File: config.mk
export PLATFORM = ihp-sg13g2
export DESIGN_NAME = mesi_com_bus_arbiter
export DESIGN_NICKNAME = d
export VERILOG_FILES = /design/src/rtl/mesi_com_bus_arbiter.sv
export SDC_FILE = /design/constraint.sdc
export NUM_CORES = 1
export LEC_CHECK = 0
export BUFFER_PORTS_ARGS = -buffer_cell sg13g2_buf_1
export CAP_MARGIN = 5
export CORE_UTILIZATION = 61
export CTS_BUF_LIST = sg13g2_buf_2 sg13g2_buf_4 sg13g2_buf_8
export CTS_CLUSTER_DIAMETER = 120
export CTS_CLUSTER_SIZE = 4
export DETAILED_ROUTE_END_ITERATION = 8
export PLACE_DENSITY = 0.83
export SLEW_MARGIN = 30
export SYNTH_ARGS = -nofsm -noshare
export SYNTH_HDL_FRONTEND = slang
export SYNTH_SLANG_ARGS = --single-unit
export TNS_END_PERCENT = 20
File: constraint.sdc
create_clock -name clk -period 2 [get_ports clk]
set_clock_uncertainty 0.15 [all_clocks]
set_input_delay 0.1 -clock clk [delete_from_list [all_inputs] [get_ports clk]]
set_output_delay 0.1 -clock clk [all_outputs]
set_load 0.02 [all_outputs]
File: src/rtl/mesi_com_bus_arbiter.sv
// Common-bus arbiter for the 4-core MESI cluster: round-robin proc tenures,
// with fixed-priority snoop grants nested inside an active proc tenure.
//
// state      | meaning
// -----------+-----------------------------------------------------------
// IDLE       | bus free, searching proc requests from rr_ptr upward
// PROC       | one proc owner holds the bus, no snoop grant
// PROC_SNOOP | proc owner plus one snoop requester hold the bus
// TURN       | one-cycle turnaround with all grants low
module mesi_com_bus_arbiter #(
  parameter int NUM_PROC  = 8,
  parameter int NUM_SNOOP = 4,
  parameter int MAX_HOLD  = 64
) (
  input  logic                          clk,
  input  logic                          rst_n,
  input  logic [NUM_PROC-1:0]           Com_Bus_Req_proc,
  input  logic [NUM_SNOOP-1:0]          Com_Bus_Req_snoop,
  output logic [NUM_PROC-1:0]           Com_Bus_Gnt_proc,
  output logic [NUM_SNOOP-1:0]          Com_Bus_Gnt_snoop,
  output logic                          bus_busy,
  output logic [$clog2(NUM_PROC)-1:0]   owner_id,
  output logic                          timeout_err
);

  localparam int PW = $clog2(NUM_PROC);
  localparam int SW = $clog2(NUM_SNOOP);
  localparam int CW = $clog2(MAX_HOLD + 1);

  typedef enum logic [1:0] {
    IDLE       = 2'd0,
    PROC       = 2'd1,
    PROC_SNOOP = 2'd2,
    TURN       = 2'd3
  } state_t;

  state_t              state, state_nx;
  logic [NUM_PROC-1:0]  gnt_proc, gnt_proc_nx;
  logic [NUM_SNOOP-1:0] gnt_snoop, gnt_snoop_nx;
  logic [PW-1:0]        rr_ptr, rr_ptr_nx;
  logic [PW-1:0]        owner, owner_nx;
  logic [CW-1:0]        hold_cnt, hold_cnt_nx;

  logic                 rr_found;
  logic [PW-1:0]        rr_pick;
  logic [PW-1:0]        rr_cand;
  logic [NUM_SNOOP-1:0] own_mask;
  logic [NUM_SNOOP-1:0] snoop_avail;
  logic [NUM_SNOOP-1:0] snoop_pick;

  // Round-robin search: first requester at or after rr_ptr, wrapping.
  always_comb begin
    rr_found = 1'b0;
    rr_pick  = rr_ptr;
    rr_cand  = rr_ptr;
    for (int i = 0; i < NUM_PROC; i++) begin
      rr_cand = rr_ptr + PW'(i);
      if (!rr_found && Com_Bus_Req_proc[rr_cand]) begin
        rr_found = 1'b1;
        rr_pick  = rr_cand;
      end
    end
  end

  // The owner's own core (data or instruction side) is never snoop-granted.
  always_comb begin
    own_mask    = {{(NUM_SNOOP-1){1'b0}}, 1'b1} << owner[SW-1:0];
    snoop_avail = Com_Bus_Req_snoop & ~own_mask;
    snoop_pick  = '0;
    for (int j = NUM_SNOOP - 1; j >= 0; j--) begin
      if (snoop_avail[j]) snoop_pick = {{(NUM_SNOOP-1){1'b0}}, 1'b1} << j;
    end
  end

  always_comb begin
    state_nx     = state;
    gnt_proc_nx  = gnt_proc;
    gnt_snoop_nx = gnt_snoop;
    rr_ptr_nx    = rr_ptr;
    owner_nx     = owner;
    hold_cnt_nx  = hold_cnt;

    if ((state == PROC || state == PROC_SNOOP) && hold_cnt != CW'(MAX_HOLD))
      hold_cnt_nx = hold_cnt + CW'(1);

    case (state)
      IDLE: begin
        gnt_snoop_nx = '0;
        if (rr_found) begin
          gnt_proc_nx = {{(NUM_PROC-1){1'b0}}, 1'b1} << rr_pick;
          owner_nx    = rr_pick;
          hold_cnt_nx = '0;
          state_nx    = PROC;
        end
      end
      PROC: begin
        if (!Com_Bus_Req_proc[owner]) begin
          gnt_proc_nx  = '0;
          gnt_snoop_nx = '0;
          rr_ptr_nx    = owner + PW'(1);
          state_nx     = TURN;
        end else if (|snoop_avail) begin
          gnt_snoop_nx = snoop_pick;
          state_nx     = PROC_SNOOP;
        end
      end
      PROC_SNOOP: begin
        // Owner release is deferred until the snoop requester lets go.
        if (!(|(Com_Bus_Req_snoop & gnt_snoop))) begin
          gnt_snoop_nx = '0;
          state_nx     = PROC;
        end
      end
      TURN: begin
        gnt_proc_nx  = '0;
        gnt_snoop_nx = '0;
        state_nx     = IDLE;
      end
      default: begin
        gnt_proc_nx  = '0;
        gnt_snoop_nx = '0;
        state_nx     = IDLE;
      end
    endcase
  end

  always_ff @(posedge clk or negedge rst_n) begin
    if (!rst_n) begin
      state     <= IDLE;
      gnt_proc  <= '0;
      gnt_snoop <= '0;
      rr_ptr    <= '0;
      owner     <= '0;
      hold_cnt  <= '0;
    end else begin
      state     <= state_nx;
      gnt_proc  <= gnt_proc_nx;
      gnt_snoop <= gnt_snoop_nx;
      rr_ptr    <= rr_ptr_nx;
      owner     <= owner_nx;
      hold_cnt  <= hold_cnt_nx;
    end
  end

  assign Com_Bus_Gnt_proc  = gnt_proc;
  assign Com_Bus_Gnt_snoop = gnt_snoop;
  assign bus_busy          = |gnt_proc;
  assign owner_id          = owner;
  // Counter saturates at MAX_HOLD, so this matches for one tenure cycle only.
  assign timeout_err       = bus_busy && (hold_cnt == CW'(MAX_HOLD - 1));

endmodule

Word-level counts from Yosys, hierarchy flattened. Cells that the tools add are included.

Add/subtract/negate cells: 9. Multipliers: 0. Div/mod/pow operators: 0. Order comparisons: 9. Equality and inequality tests: 9. Shifts and indexed selects: 2. Multiplexer cells: 52. Bitwise logic cells: 4. Reductions and logical operators: 28.

Operators by type and width (count): less-than comparator 3 x 4 -> 1 bit, second input constant (9); 2-to-1 mux 4 bit (7); binary-select mux 1 bit (select 3 bit) (9); one-hot mux 8 bit (3 select lines) (1); 2-to-1 mux 3 bit (7); 2-to-1 mux 7 bit (3); 2-to-1 mux 1 bit (17); 2-to-1 mux 8 bit (2); adder 3 bit, second input constant (4); one-hot mux 4 bit (3 select lines) (1); logical AND 1 bit (9); AND 4 bit (2); 2-to-1 mux 2 bit (4); one-hot mux 2 bit (4 select lines) (1); OR reduction 4 bit (2); OR reduction 8 bit (1); left shift 1 x 3 -> 8 bit, first input constant (1); adder 7 x 1 -> 7 bit, second input constant (1); equality test 7 x 6 -> 1 bit, second input constant (1); zero test 1 bit (7); != test 7 bit, second input constant (1); adder 3 x 1 -> 3 bit, second input constant (2); adder 3 x 2 -> 3 bit, second input constant (2); != test 2 bit, second input constant (3); 12 further kinds (16).

Register bits: 27. Latch bits: 0. Bits in writable memories: 0. Bits in read-only memories: 0. Input bits: 14. Memories kept: 0.

Longest topological paths before layout. Gate-level depths: netlist of run 1.

Depth after elaboration: 27. Mapped depth: 11. Gate-level depth less buffers: 8.

Worst setup path after synthesis of run 1. No wires, ideal clock.

Path kind: register to register. Start: register rr_ptr[0]. End: register owner[1], in the netlist owner_id[1]. Library setup time: 120 ps. Arrival time: 1530 ps. Required time: 1730 ps. Path slack: 200 ps. Cell stages (with the launch flop): 9. Buffers on the path: 0. Period minus slack after synthesis: 1800 ps. Path through: dfrbpq_1 > mux2_2 > a22oi_1 > nand4_1 > nor3_2 > a221oi_1 > o21ai_1 > xnor2_1 > mux2_1.

Word-level cells in the longest chain between the ends: 25.

RTL lines: start: declaration (RTL line 40) `logic [PW-1:0] rr_ptr, rr_ptr_nx;`; start signal: assignment (RTL line 139) `rr_ptr <= rr_ptr_nx;`; parallel branches: the longest is 25 deep, another holds adder 3 x 1 -> 3 bit; end signal: assignment (RTL line 140) `owner <= owner_nx;`; end: declaration (RTL line 41) `logic [PW-1:0] owner, owner_nx;`.

Parallel ways; which one is timed is not known. The select of a mux whose other input is x is not followed. A chain may end at the register's enable or synchronous reset.

Final worst setup path of run 1.
Start: register rr_ptr[0]. End: register gnt_proc[7], in the netlist Com_Bus_Gnt_proc[7].

Word-level cells in the longest chain between the ends: 27.

RTL lines: parallel branches: the longest is 27 deep, another holds adder 3 x 1 -> 3 bit; end signal: assignment (RTL line 137) `gnt_proc <= gnt_proc_nx;`; end: declaration (RTL line 38) `logic [NUM_PROC-1:0] gnt_proc, gnt_proc_nx;`.

Parallel ways; which one is timed is not known. The select of a mux whose other input is x is not followed.

==> run summary, run 1 <==
Worst-path clk slew - 0.06 ns
Fin. Hold Viols - 0
Routability cong. - 0.523
Fmax - 504 MHz
Post-synth cell types - 36
Yosys top cell by area - dfrbpq_1
Die area - 0.0141 mm^2
Initial antenna violation count - 0
Metal3 Routed Length - 3750 um
Max-cap violations - 0
Syn-to-layout area delta - 14.1%
IO Port Bufs - 30
TritonRoute pass-1 iters - 4
Seq cells post-synth - 27
Most common cell in the synthesized netlist - o21ai_1
DR WL/cell - 24.9 um
Startpoint Class - register
CTS Buffer Depth - 2
Via count - 2446
Critical path's top delay family - compound AO/OA/AOI/OAI gates
Worst hold slack - 0.0644 ns
Hold WC Path Type - in -> reg
Final total power - 3.45 mW
Worst vdd ir - 7.14 mV
Fill cells - 311
Syn nets - 297
DR DRC count - 0
Die Ht - 119 um
Layout cell share with drive strength beyond 1 - 0.120
Vias/cell - 6.65
Vias in the first global route - 2314
Status - finished clean
Die Span X - 119 um
Core Rows - 21
Htree depth - 2
Setup violations, final - 0
Critical path type - reg -> reg
Skew-Pair Late Insertion Delay - 0.20 ns
Root Driver - buf_4
WP buf/inv - 3
Fin Setup TNS - 0 ns
GRT Util Overall - 0.0885
Initial core utilization - 0.647
Top post-synthesis cells by area - dfrbpq_1, mux4_1, o21ai_1
Worst setup path end - Com_Bus_Gnt_proc[7]
Mapped Area - 0.00429 mm^2
WL final - 9170 um
Metal4 WL - 598 um
Tap cells - 0
Fin crit share - 0.993
Reg-to-reg endpoint - Com_Bus_Gnt_proc[7]
Total gr overflow - 0
Critical Path Max Stage Delay - 0.26 ns
Pins over their fanout limit - 0
Largest net degree at the start of global routing - 9
First-pass GRT wire length - 14400 um
Highest routed layer - Metal4
Clock sink count - 27
1st-iter DRT viols - 203
CORE AREA - 0.00663 mm^2
Worst Tran Pin Value - 0.263 ns
Worst path cell trace - mux2_2 -> a22oi_1 -> nand4_1 -> buf_2 -> buf_8 -> nand2b_1 -> a221oi_1 -> o21ai_1 -> buf_1 -> xnor2_1 -> o21ai_1
CTS tree - done
R2r startpoint - rr_ptr[0]
Main synth FF type - dfrbpq_1
Fin. max-slew vios - 0
I/O pin cnt - 31
Fin nets - 383
Cells after Synth - 283
Power per cell area - 705 mW/mm^2
Reg2Reg Setup Slack - 0.01 ns
ANT nets after route - 0
Rel. slew slack - 0.895
Diode count - 0
Worst EP required - 1.92 ns
RSZ-0062 raised after global routing - true
CP dominant cell by count - o21ai_1
Utilization after layout - 0.738
Detailed placement HPWL - 7110 um
YS warnings - 1
Wl on Metal2 - 4820 um
Min Tclk post-route - 1.99 ns
Leak - 137 nW
Share of the synthesized area in the top cell type - 0.309
Most instantiated cells after synthesis - o21ai_1, nand2_1, dfrbpq_1, nor2_1, nand2b_1
Endpoint type of the worst setup path - register
CP max stage cell - dfrbpq_2
Cts bufs inserted - 5
Mean Syn Cell Area - 15.1 um^2
Arrival @ worst endpoint - 1.90 ns
Crit path depth - 11
R2R cell count - 11
Sequential area share after synthesis - 0.309
Worst Path Max Fanout - 8
Setup crit start - rr_ptr[0]
-- worst min path at each step --
stage	from	endpoint	slack, ns	cells after the start
2_1_floorplan	rst_n	Com_Bus_Gnt_proc[0]	0.05	0
3_3_place_gp	Com_Bus_Gnt_snoop[0]	Com_Bus_Gnt_snoop[0]	0.14	2
3_5_place_dp	Com_Bus_Gnt_proc[0]	Com_Bus_Gnt_proc[0]	0.15	2
4_1_cts	Com_Bus_Req_snoop[1]	Com_Bus_Gnt_snoop[1]	0.04	5
5_1_grt	Com_Bus_Req_snoop[2]	Com_Bus_Gnt_snoop[2]	0.07	4
6_report	Com_Bus_Req_snoop[1]	Com_Bus_Gnt_snoop[1]	0.06	5
-- state kept, by name, indices dropped and copies added (netlist names) --
signal	count
Com_Bus_Gnt_proc	8
Com_Bus_Gnt_snoop	4
hold_cnt	7
owner_id	3
rr_ptr	3
state	2
-- report_power, final --
| group | switching [mW] | internal, mW | total (mW) |
|---|---|---|---|
| Combinational | 1.08 | 1.02 | 2.10 |
| Sequential | 0.148 | 0.989 | 1.14 |
| Clock | 0.119 | 0.0942 | 0.213 |
-- final cells by class --
| class | count | area (um^2) | area share |
|---|---|---|---|
| clock buffer | 5 | 72.6 | 0.0148 |
| sequential | 27 | 1320 | 0.271 |
| timing repair buffer | 95 | 813 | 0.166 |
| clock inverter | 1 | 5.44 | 0.00111 |
| inverter | 15 | 87.1 | 0.0178 |
| multi-input combinational | 225 | 2590 | 0.529 |
-- cell families (layout without fill, tap and decap cells) --
family	count (synthesis)	in the layout	share of synthesized area
AND/OR/NAND/NOR	119	119	0.247
AO/OA/AOI/OAI	73	73	0.173
XOR/XNOR	9	9	0.0305
buffers and inverters	31	116	0.0952
multiplexers	24	24	0.146
flip-flops	27	27	0.309
-- repair_timing --
item,in CTS,in global routing
setup buffers,0,8
resized for setup,2,17
hold buffers,2,0
endpoints found under the setup margin,9,16
pin swaps,1,19
hold endpoints to repair,2,0
-- worst min-delay path: cells and delay by family --
| family | cells | cell delay, ns |
|---|---|---|
| AO/OA/AOI/OAI | 3 | 0.14 |
| buffers and inverters | 2 | 0.13 |
-- layout by cell type (no fill, tap or decap), types with 8 or more instances in the layout --
cell type   n
buf_1      79
o21ai_1    34
nand2_1    27
dfrbpq_1   26
nor2_1     19
nand2b_1   15
a21oi_1    14
inv_1      13
a22oi_1    12
nor2b_1    10
mux2_1      9
mux4_1      9
buf_4       9
nand3_1     8
-- metrics by stage --
step	instance area (um^2)	instances	setup WS, ns
floorplan	4290	283	0.200
CTS	4740	360	0.0108
finish	4890	368	0.0149
detailed placement	4630	352	-0.0472
global placement	4630	352	0.00553
global route	4890	368	-0.0775
-- metal layers --
layer / up-vias / track usage
Metal1: 1219 / -
Metal2: 1137 / 0.246
Metal3: 90 / 0.121
Metal4: 0 / 0.00269
Metal5: - / 0
(Power assumes the default switching activity.)
==> run 2, diff against run 1 <==
Settings changed: ABC_AREA from default to 1, CAP_MARGIN 5 to 25, CORE_UTILIZATION 61 to 60.
==> run 2 against run 1 <==
Net effect: wire length is 25% lower; die area fell by 8.1%; fmax up 4.5%; critical endpoint is now Com_Bus_Gnt_proc[1]; hold slack worse by 0.037 ns.
==> run summary, run 2 <==
Status - finished clean
Total gr overflow - 0
Cells after Synth - 323
TritonRoute pass-1 iters - 4
Cts bufs inserted - 5
WL final - 6910 um
Xor/xnor cell area share of the yosys netlist - 0.0233
1st-iter DRT viols - 118
YS warnings - 1
Clock sink count - 27
Syn-to-layout area delta - 13.9%
Worst Tran Pin Value - 0.323 ns
Tap cells - 0
Layout Cells excl Fill - 381
Most common cell in the synthesized netlist - nand2_1
ANT nets after route - 0
DR DRC count - 0
Die Ht - 114 um
Hold WC Path Type - in -> reg
Worst EP required - 1.93 ns
DR WL/cell - 18.1 um
Startpoint Class - register
Fin. Hold Viols - 0
Critical Path Max Stage Delay - 0.21 ns
Initial antenna violation count - 0
Die Span X - 114 um
Skew-Pair Late Insertion Delay - 0.19 ns
Main synth FF type - dfrbpq_1
I/O pin cnt - 31
Finished layout cell area - 0.00426 mm^2
Worst Path Max Fanout - 8
Endpoint type of the worst setup path - register
RSZ-0062 raised after global routing - true
DP Area - 0.00396 mm^2
CP dominant cell by count - nand2_1
Fin. max-slew vios - 0
R2R cell count - 16
Vias in the first global route - 2028
Hold path endpoint - Com_Bus_Gnt_snoop[2]
R2r startpoint - rr_ptr[0]
Worst path cell trace - buf_4 -> buf_1 -> nand2_1 -> nand2_2 -> nand2_1 -> nand2_2 -> nand2_2 -> nand3_1 -> nor2_2 -> nand4_1 -> nand3_1 -> xnor2_1 -> inv_2 -> nor2_2 -> nand2_1 -> nand2_1
Core Rows - 20
Post-synth cell types - 28
First-pass GRT wire length - 11100 um
Fmax - 526 MHz
Placed Instances - 361
CP max stage cell - dfrbpq_2
Largest net degree at the start of global routing - 9
Diode count - 0
Critical path type - reg -> reg
Max reg flops - 8
Top post-synthesis cells by area - dfrbpq_1, nand2_1, nor2_1
Area share of and/or/nand/nor cells after synthesis - 0.458
Routability cong. - 0.486
Hold_sp - Com_Bus_Req_snoop[2]
Root Driver - buf_4
Fin crit share - 0.950
Seq cells post-synth - 27
Rel. slew slack - 0.871
Fin nets - 396
Setup violations, final - 0
Htree depth - 2
IO Port Bufs - 30
Die area - 0.0130 mm^2
CORE AREA - 0.00591 mm^2
Sequential area share after synthesis - 0.354
Worst-path clk slew - 0.05 ns
Syn nets - 337
Largest family of logic cells by synthesized area - simple AND/OR/NAND/NOR gates
CTS Buffer Depth - 2
Initial core utilization - 0.632
Reg2Reg Setup Slack - 0.1 ns
Most instantiated cells after synthesis - nand2_1, inv_1, nor2_1, dfrbpq_1, nand3_1
CTS tree - done
Mean Syn Cell Area - 11.6 um^2
Layout cell share with drive strength beyond 1 - 0.129
Pins over their fanout limit - 0
Yosys top cell by area - dfrbpq_1
Reg-to-reg endpoint - Com_Bus_Gnt_proc[1]
Worst hold slack - 0.0269 ns
Via count - 2144
Cell depth of the worst hold path - 5
Detailed placement HPWL - 5570 um
Post-synthesis compound-gate area fraction - 0.0825
Arrival @ worst endpoint - 1.83 ns
Mux cell area share after synthesis - 0
Max-cap violations - 0
Share of the synthesized area in the top cell type - 0.354
Vias/cell - 5.63
Most common cell after layout, fill and taps aside - nand2_1
GRT Util Overall - 0.0743
Commonest non-fill, non-tap cells in the layout - nand2_1, buf_1, inv_1
Mapped Area - 0.00374 mm^2
Min Tclk post-route - 1.90 ns
run 2: changes by cell type in the layout (fill, tap and decap cells not counted), sizes merged, moves of 7 or more:
cell    change
nand2      +99
buf        -37
inv        +21
o21ai      -19
nor2       +17
mux2       -15
nand3      +14
a22oi      -10
mux4        -9
nand2b      -9
a21o        -7
nor2b       -7
run 2: cells by family (layout without fill, tap and decap cells):
kind of cell / after synthesis / count (layout)
DFF: 27 / 27
xor gates and xnor gates: 6 / 6
and+or+nand+nor: 216 / 216
AOI/OAI and AO/OA: 32 / 32
buffers and inverters: 42 / 100
run 2: routing by layer:
| layer | vias up | wire [um] | GRT usage | part of all wire |
|---|---|---|---|---|
| Metal5 | - | 0 | 0 | 0 |
| Metal3 | 54 | 2650 | 0.105 | 0.38 |
| Metal1 | 1160 | - | - | - |
| Metal4 | 0 | 252 | 0.00149 | 0.036 |
| Metal2 | 930 | 4010 | 0.203 | 0.58 |
run 2: area by class of cell:
class / count / area, um^2
Sequential cell: 27 / 1330
Multi-Input combinational cell: 254 / 2190
Clock inverter: 1 / 5.44
Clock buffer: 5 / 72.6
Fill cell: 323 / 1660
Timing Repair Buffer: 58 / 463
Inverter: 36 / 201
run 2: worst max path at each step:
stage	from	end	slack [ns]	depth (start not counted)
final	rr_ptr[0]	Com_Bus_Gnt_proc[1]	0.1	16
after global routing	rr_ptr[0]	Com_Bus_Gnt_proc[1]	-0.04	16
after CTS	rr_ptr[1]	Com_Bus_Gnt_proc[2]	0.004	15
after detailed placement	rr_ptr[1]	Com_Bus_Gnt_proc[2]	-0.02	16
after global placement	rr_ptr[0]	hold_cnt[0]	0.08	12
after floorplan	rr_ptr[1]	Com_Bus_Gnt_proc[0]	0.27	13
run 2: worst max-delay path, delay by kind of cell (launching register included):
family,cells,cell delay [ns]
buffers and inverters,3,0.25
DFF,1,0.21
xor gates and xnor gates,1,0.18
and+or+nand+nor,12,0.98
run 2: metrics by stage:
| stage | TNS, ns | util | worst slack (ns) |
|---|---|---|---|
| after CTS | 0 | 0.689 | 0.00362 |
| final | 0 | 0.720 | 0.0999 |
| after detailed placement | -0.0218 | 0.669 | -0.0196 |
| after global placement | 0 | 0.669 | 0.0754 |
| after global routing | -0.291 | 0.720 | -0.0447 |
| after floorplan | 0 | - | 0.272 |
run 2: what timing repair did:
item,CTS,global route
setup endpoints to repair,4,21
hold buffers,2,0
resized for setup,0,28
pin swaps,2,10
setup buffers,1,11
endpoints found under the hold margin,2,0
Power of run 2 is not shown: default switching activity piles up to over one toggle a cycle in this logic, so the estimate is an artifact.
==> run 3, diff against run 2 <==
Settings changed: CAP_MARGIN 25 to 20, PLACE_DENSITY 0.83 to 0.95.
==> run 3 against run 2 <==
Net effect: hold slack better by 0.020 ns; critical endpoint unchanged; critical path type unchanged; via count increased by 7.6%; sequential share of layout area is 0.52 points lower; setup slack got worse by 0.13 ns; design area grew 1.7%; the flow now finishes with violations (negative setup slack).
==> run summary, run 3 (same netlist as run 2, synthesis figures left out) <==
Status - complete, but fails checks
Failing checks - negative setup slack
Arrival @ worst endpoint - 1.96 ns
Most common cell after layout, fill and taps aside - nand2_1
DR WL/cell - 20.0 um
Initial antenna violation count - 0
Skew-Pair Late Insertion Delay - 0.20 ns
Die area - 0.0130 mm^2
WL final - 7740 um
Max-cap violations - 0
ANT nets after route - 0
Syn-to-layout area delta - 15.9%
I/O pin cnt - 31
Fin crit share - 1.02
Root Driver - buf_4
TritonRoute pass-1 iters - 4
Clock sink count - 27
First-pass GRT wire length - 11600 um
Vias/cell - 5.96
Critical path type - reg -> reg
RSZ-0062 raised after global routing - true
Hold WC Path Type - in -> reg
Endpoint type of the worst setup path - register
CTS tree - done
Total gr overflow - 0
Min Tclk post-route - 2.03 ns
DR DRC count - 0
Utilization after layout - 0.732
Max reg flops - 8
Cts bufs inserted - 5
Final Worst Setup Slack - -0.0323 ns
Worst-path clk slew - 0.05 ns
Setup violations, final - 7
Pins over their fanout limit - 0
Via count - 2308
Worst Tran Pin Value - 0.317 ns
Largest net degree at the start of global routing - 9
Fin. Hold Viols - 0
Detailed placement HPWL - 5620 um
Commonest non-fill, non-tap cells in the layout - nand2_1, buf_1, inv_1
Diode count - 0
Htree depth - 2
Initial core utilization - 0.632
1st-iter DRT viols - 183
GRT Util Overall - 0.0782
IO Port Bufs - 30
Tap cells - 0
Core Rows - 20
Layout cell share with drive strength beyond 1 - 0.140
Startpoint Class - register
Worst Path Max Fanout - 4
Die Ht - 114 um
Vias in the first global route - 2077
Fin Setup TNS - -0.0917 ns
Fmax - 492 MHz
CTS Buffer Depth - 2
Routability cong. - 0.472
Die Span X - 114 um
Fin. max-slew vios - 0
Fin nets - 402
CORE AREA - 0.00591 mm^2
Worst EP required - 1.92 ns
Rel. slew slack - 0.874
[run 3: what timing repair did]
action                     in CTS  in global routing
resized for setup               3                 33
setup endpoints to repair       7                 21
hold endpoints to repair        2                  0
setup buffers                   0                 19
hold buffers                    2                  0
pin swaps                       0                 18
[run 3: final cells by class]
class | count | area (um^2)
sequential | 27 | 1330
inverter | 36 | 207
fill | 289 | 1580
clock buffer | 5 | 72.6
clock inverter | 1 | 5.44
multi-input combinational | 254 | 2200
timing repair buffer | 64 | 517
[run 3: per-layer routing]
metal | wire length [um] | vias to the layer above | global-route usage
Metal3 | 2700 | 105 | 0.103
Metal4 | 627 | 0 | 0.00410
Metal1 | - | 1164 | -
Metal2 | 4410 | 1039 | 0.221
Metal5 | 0 | - | 0
[run 3: worst max-delay path, cell delays in order, from the launching register on]
cell,delay [ns]
dfrbpq_2,0.24
buf_8,0.09
xor2_1,0.13
buf_2,0.14
nand2_2,0.06
nand2_2,0.04
nor2_1,0.05
nor2_2,0.08
nand2_2,0.10
nor2_2,0.11
nand4_1,0.17
buf_2,0.13
nand3_1,0.05
xnor2_1,0.14
inv_2,0.07
nor2_2,0.07
nand2_1,0.06
nand2_1,0.04
[run 3: final timing paths]
| kind | from | to | slack [ns] | depth (start not counted) |
|---|---|---|---|---|
| worst max-delay path | rr_ptr[0] | Com_Bus_Gnt_proc[1] | -0.03 | 17 |
| worst min-delay path | Com_Bus_Req_snoop[1] | Com_Bus_Gnt_snoop[1] | 0.05 | 4 |
| worst max register to register | rr_ptr[0] | Com_Bus_Gnt_proc[1] | -0.03 | 17 |
| worst min register to register | Com_Bus_Gnt_snoop[3] | Com_Bus_Gnt_snoop[3] | 0.16 | 2 |
| max in group asynchronous | rst_n | Com_Bus_Gnt_snoop[1] | 1.35 | 2 |
| min in group asynchronous | rst_n | hold_cnt[4] | 0.08 | 1 |
[run 3: per-stage QoR]
step	hold WS (ns)	cell area (um^2)	worst slack, ns	std cells
final	0.0471	4330	-0.0323	387
after global routing	0.0664	4330	-0.139	387
after CTS	0.0440	4080	0.00361	369
after detailed placement	0.147	3950	-0.0242	361
after global placement	0.142	3950	0.100	361
after floorplan	0.0470	3740	0.272	323
Power of run 3 is left out for the same reason.
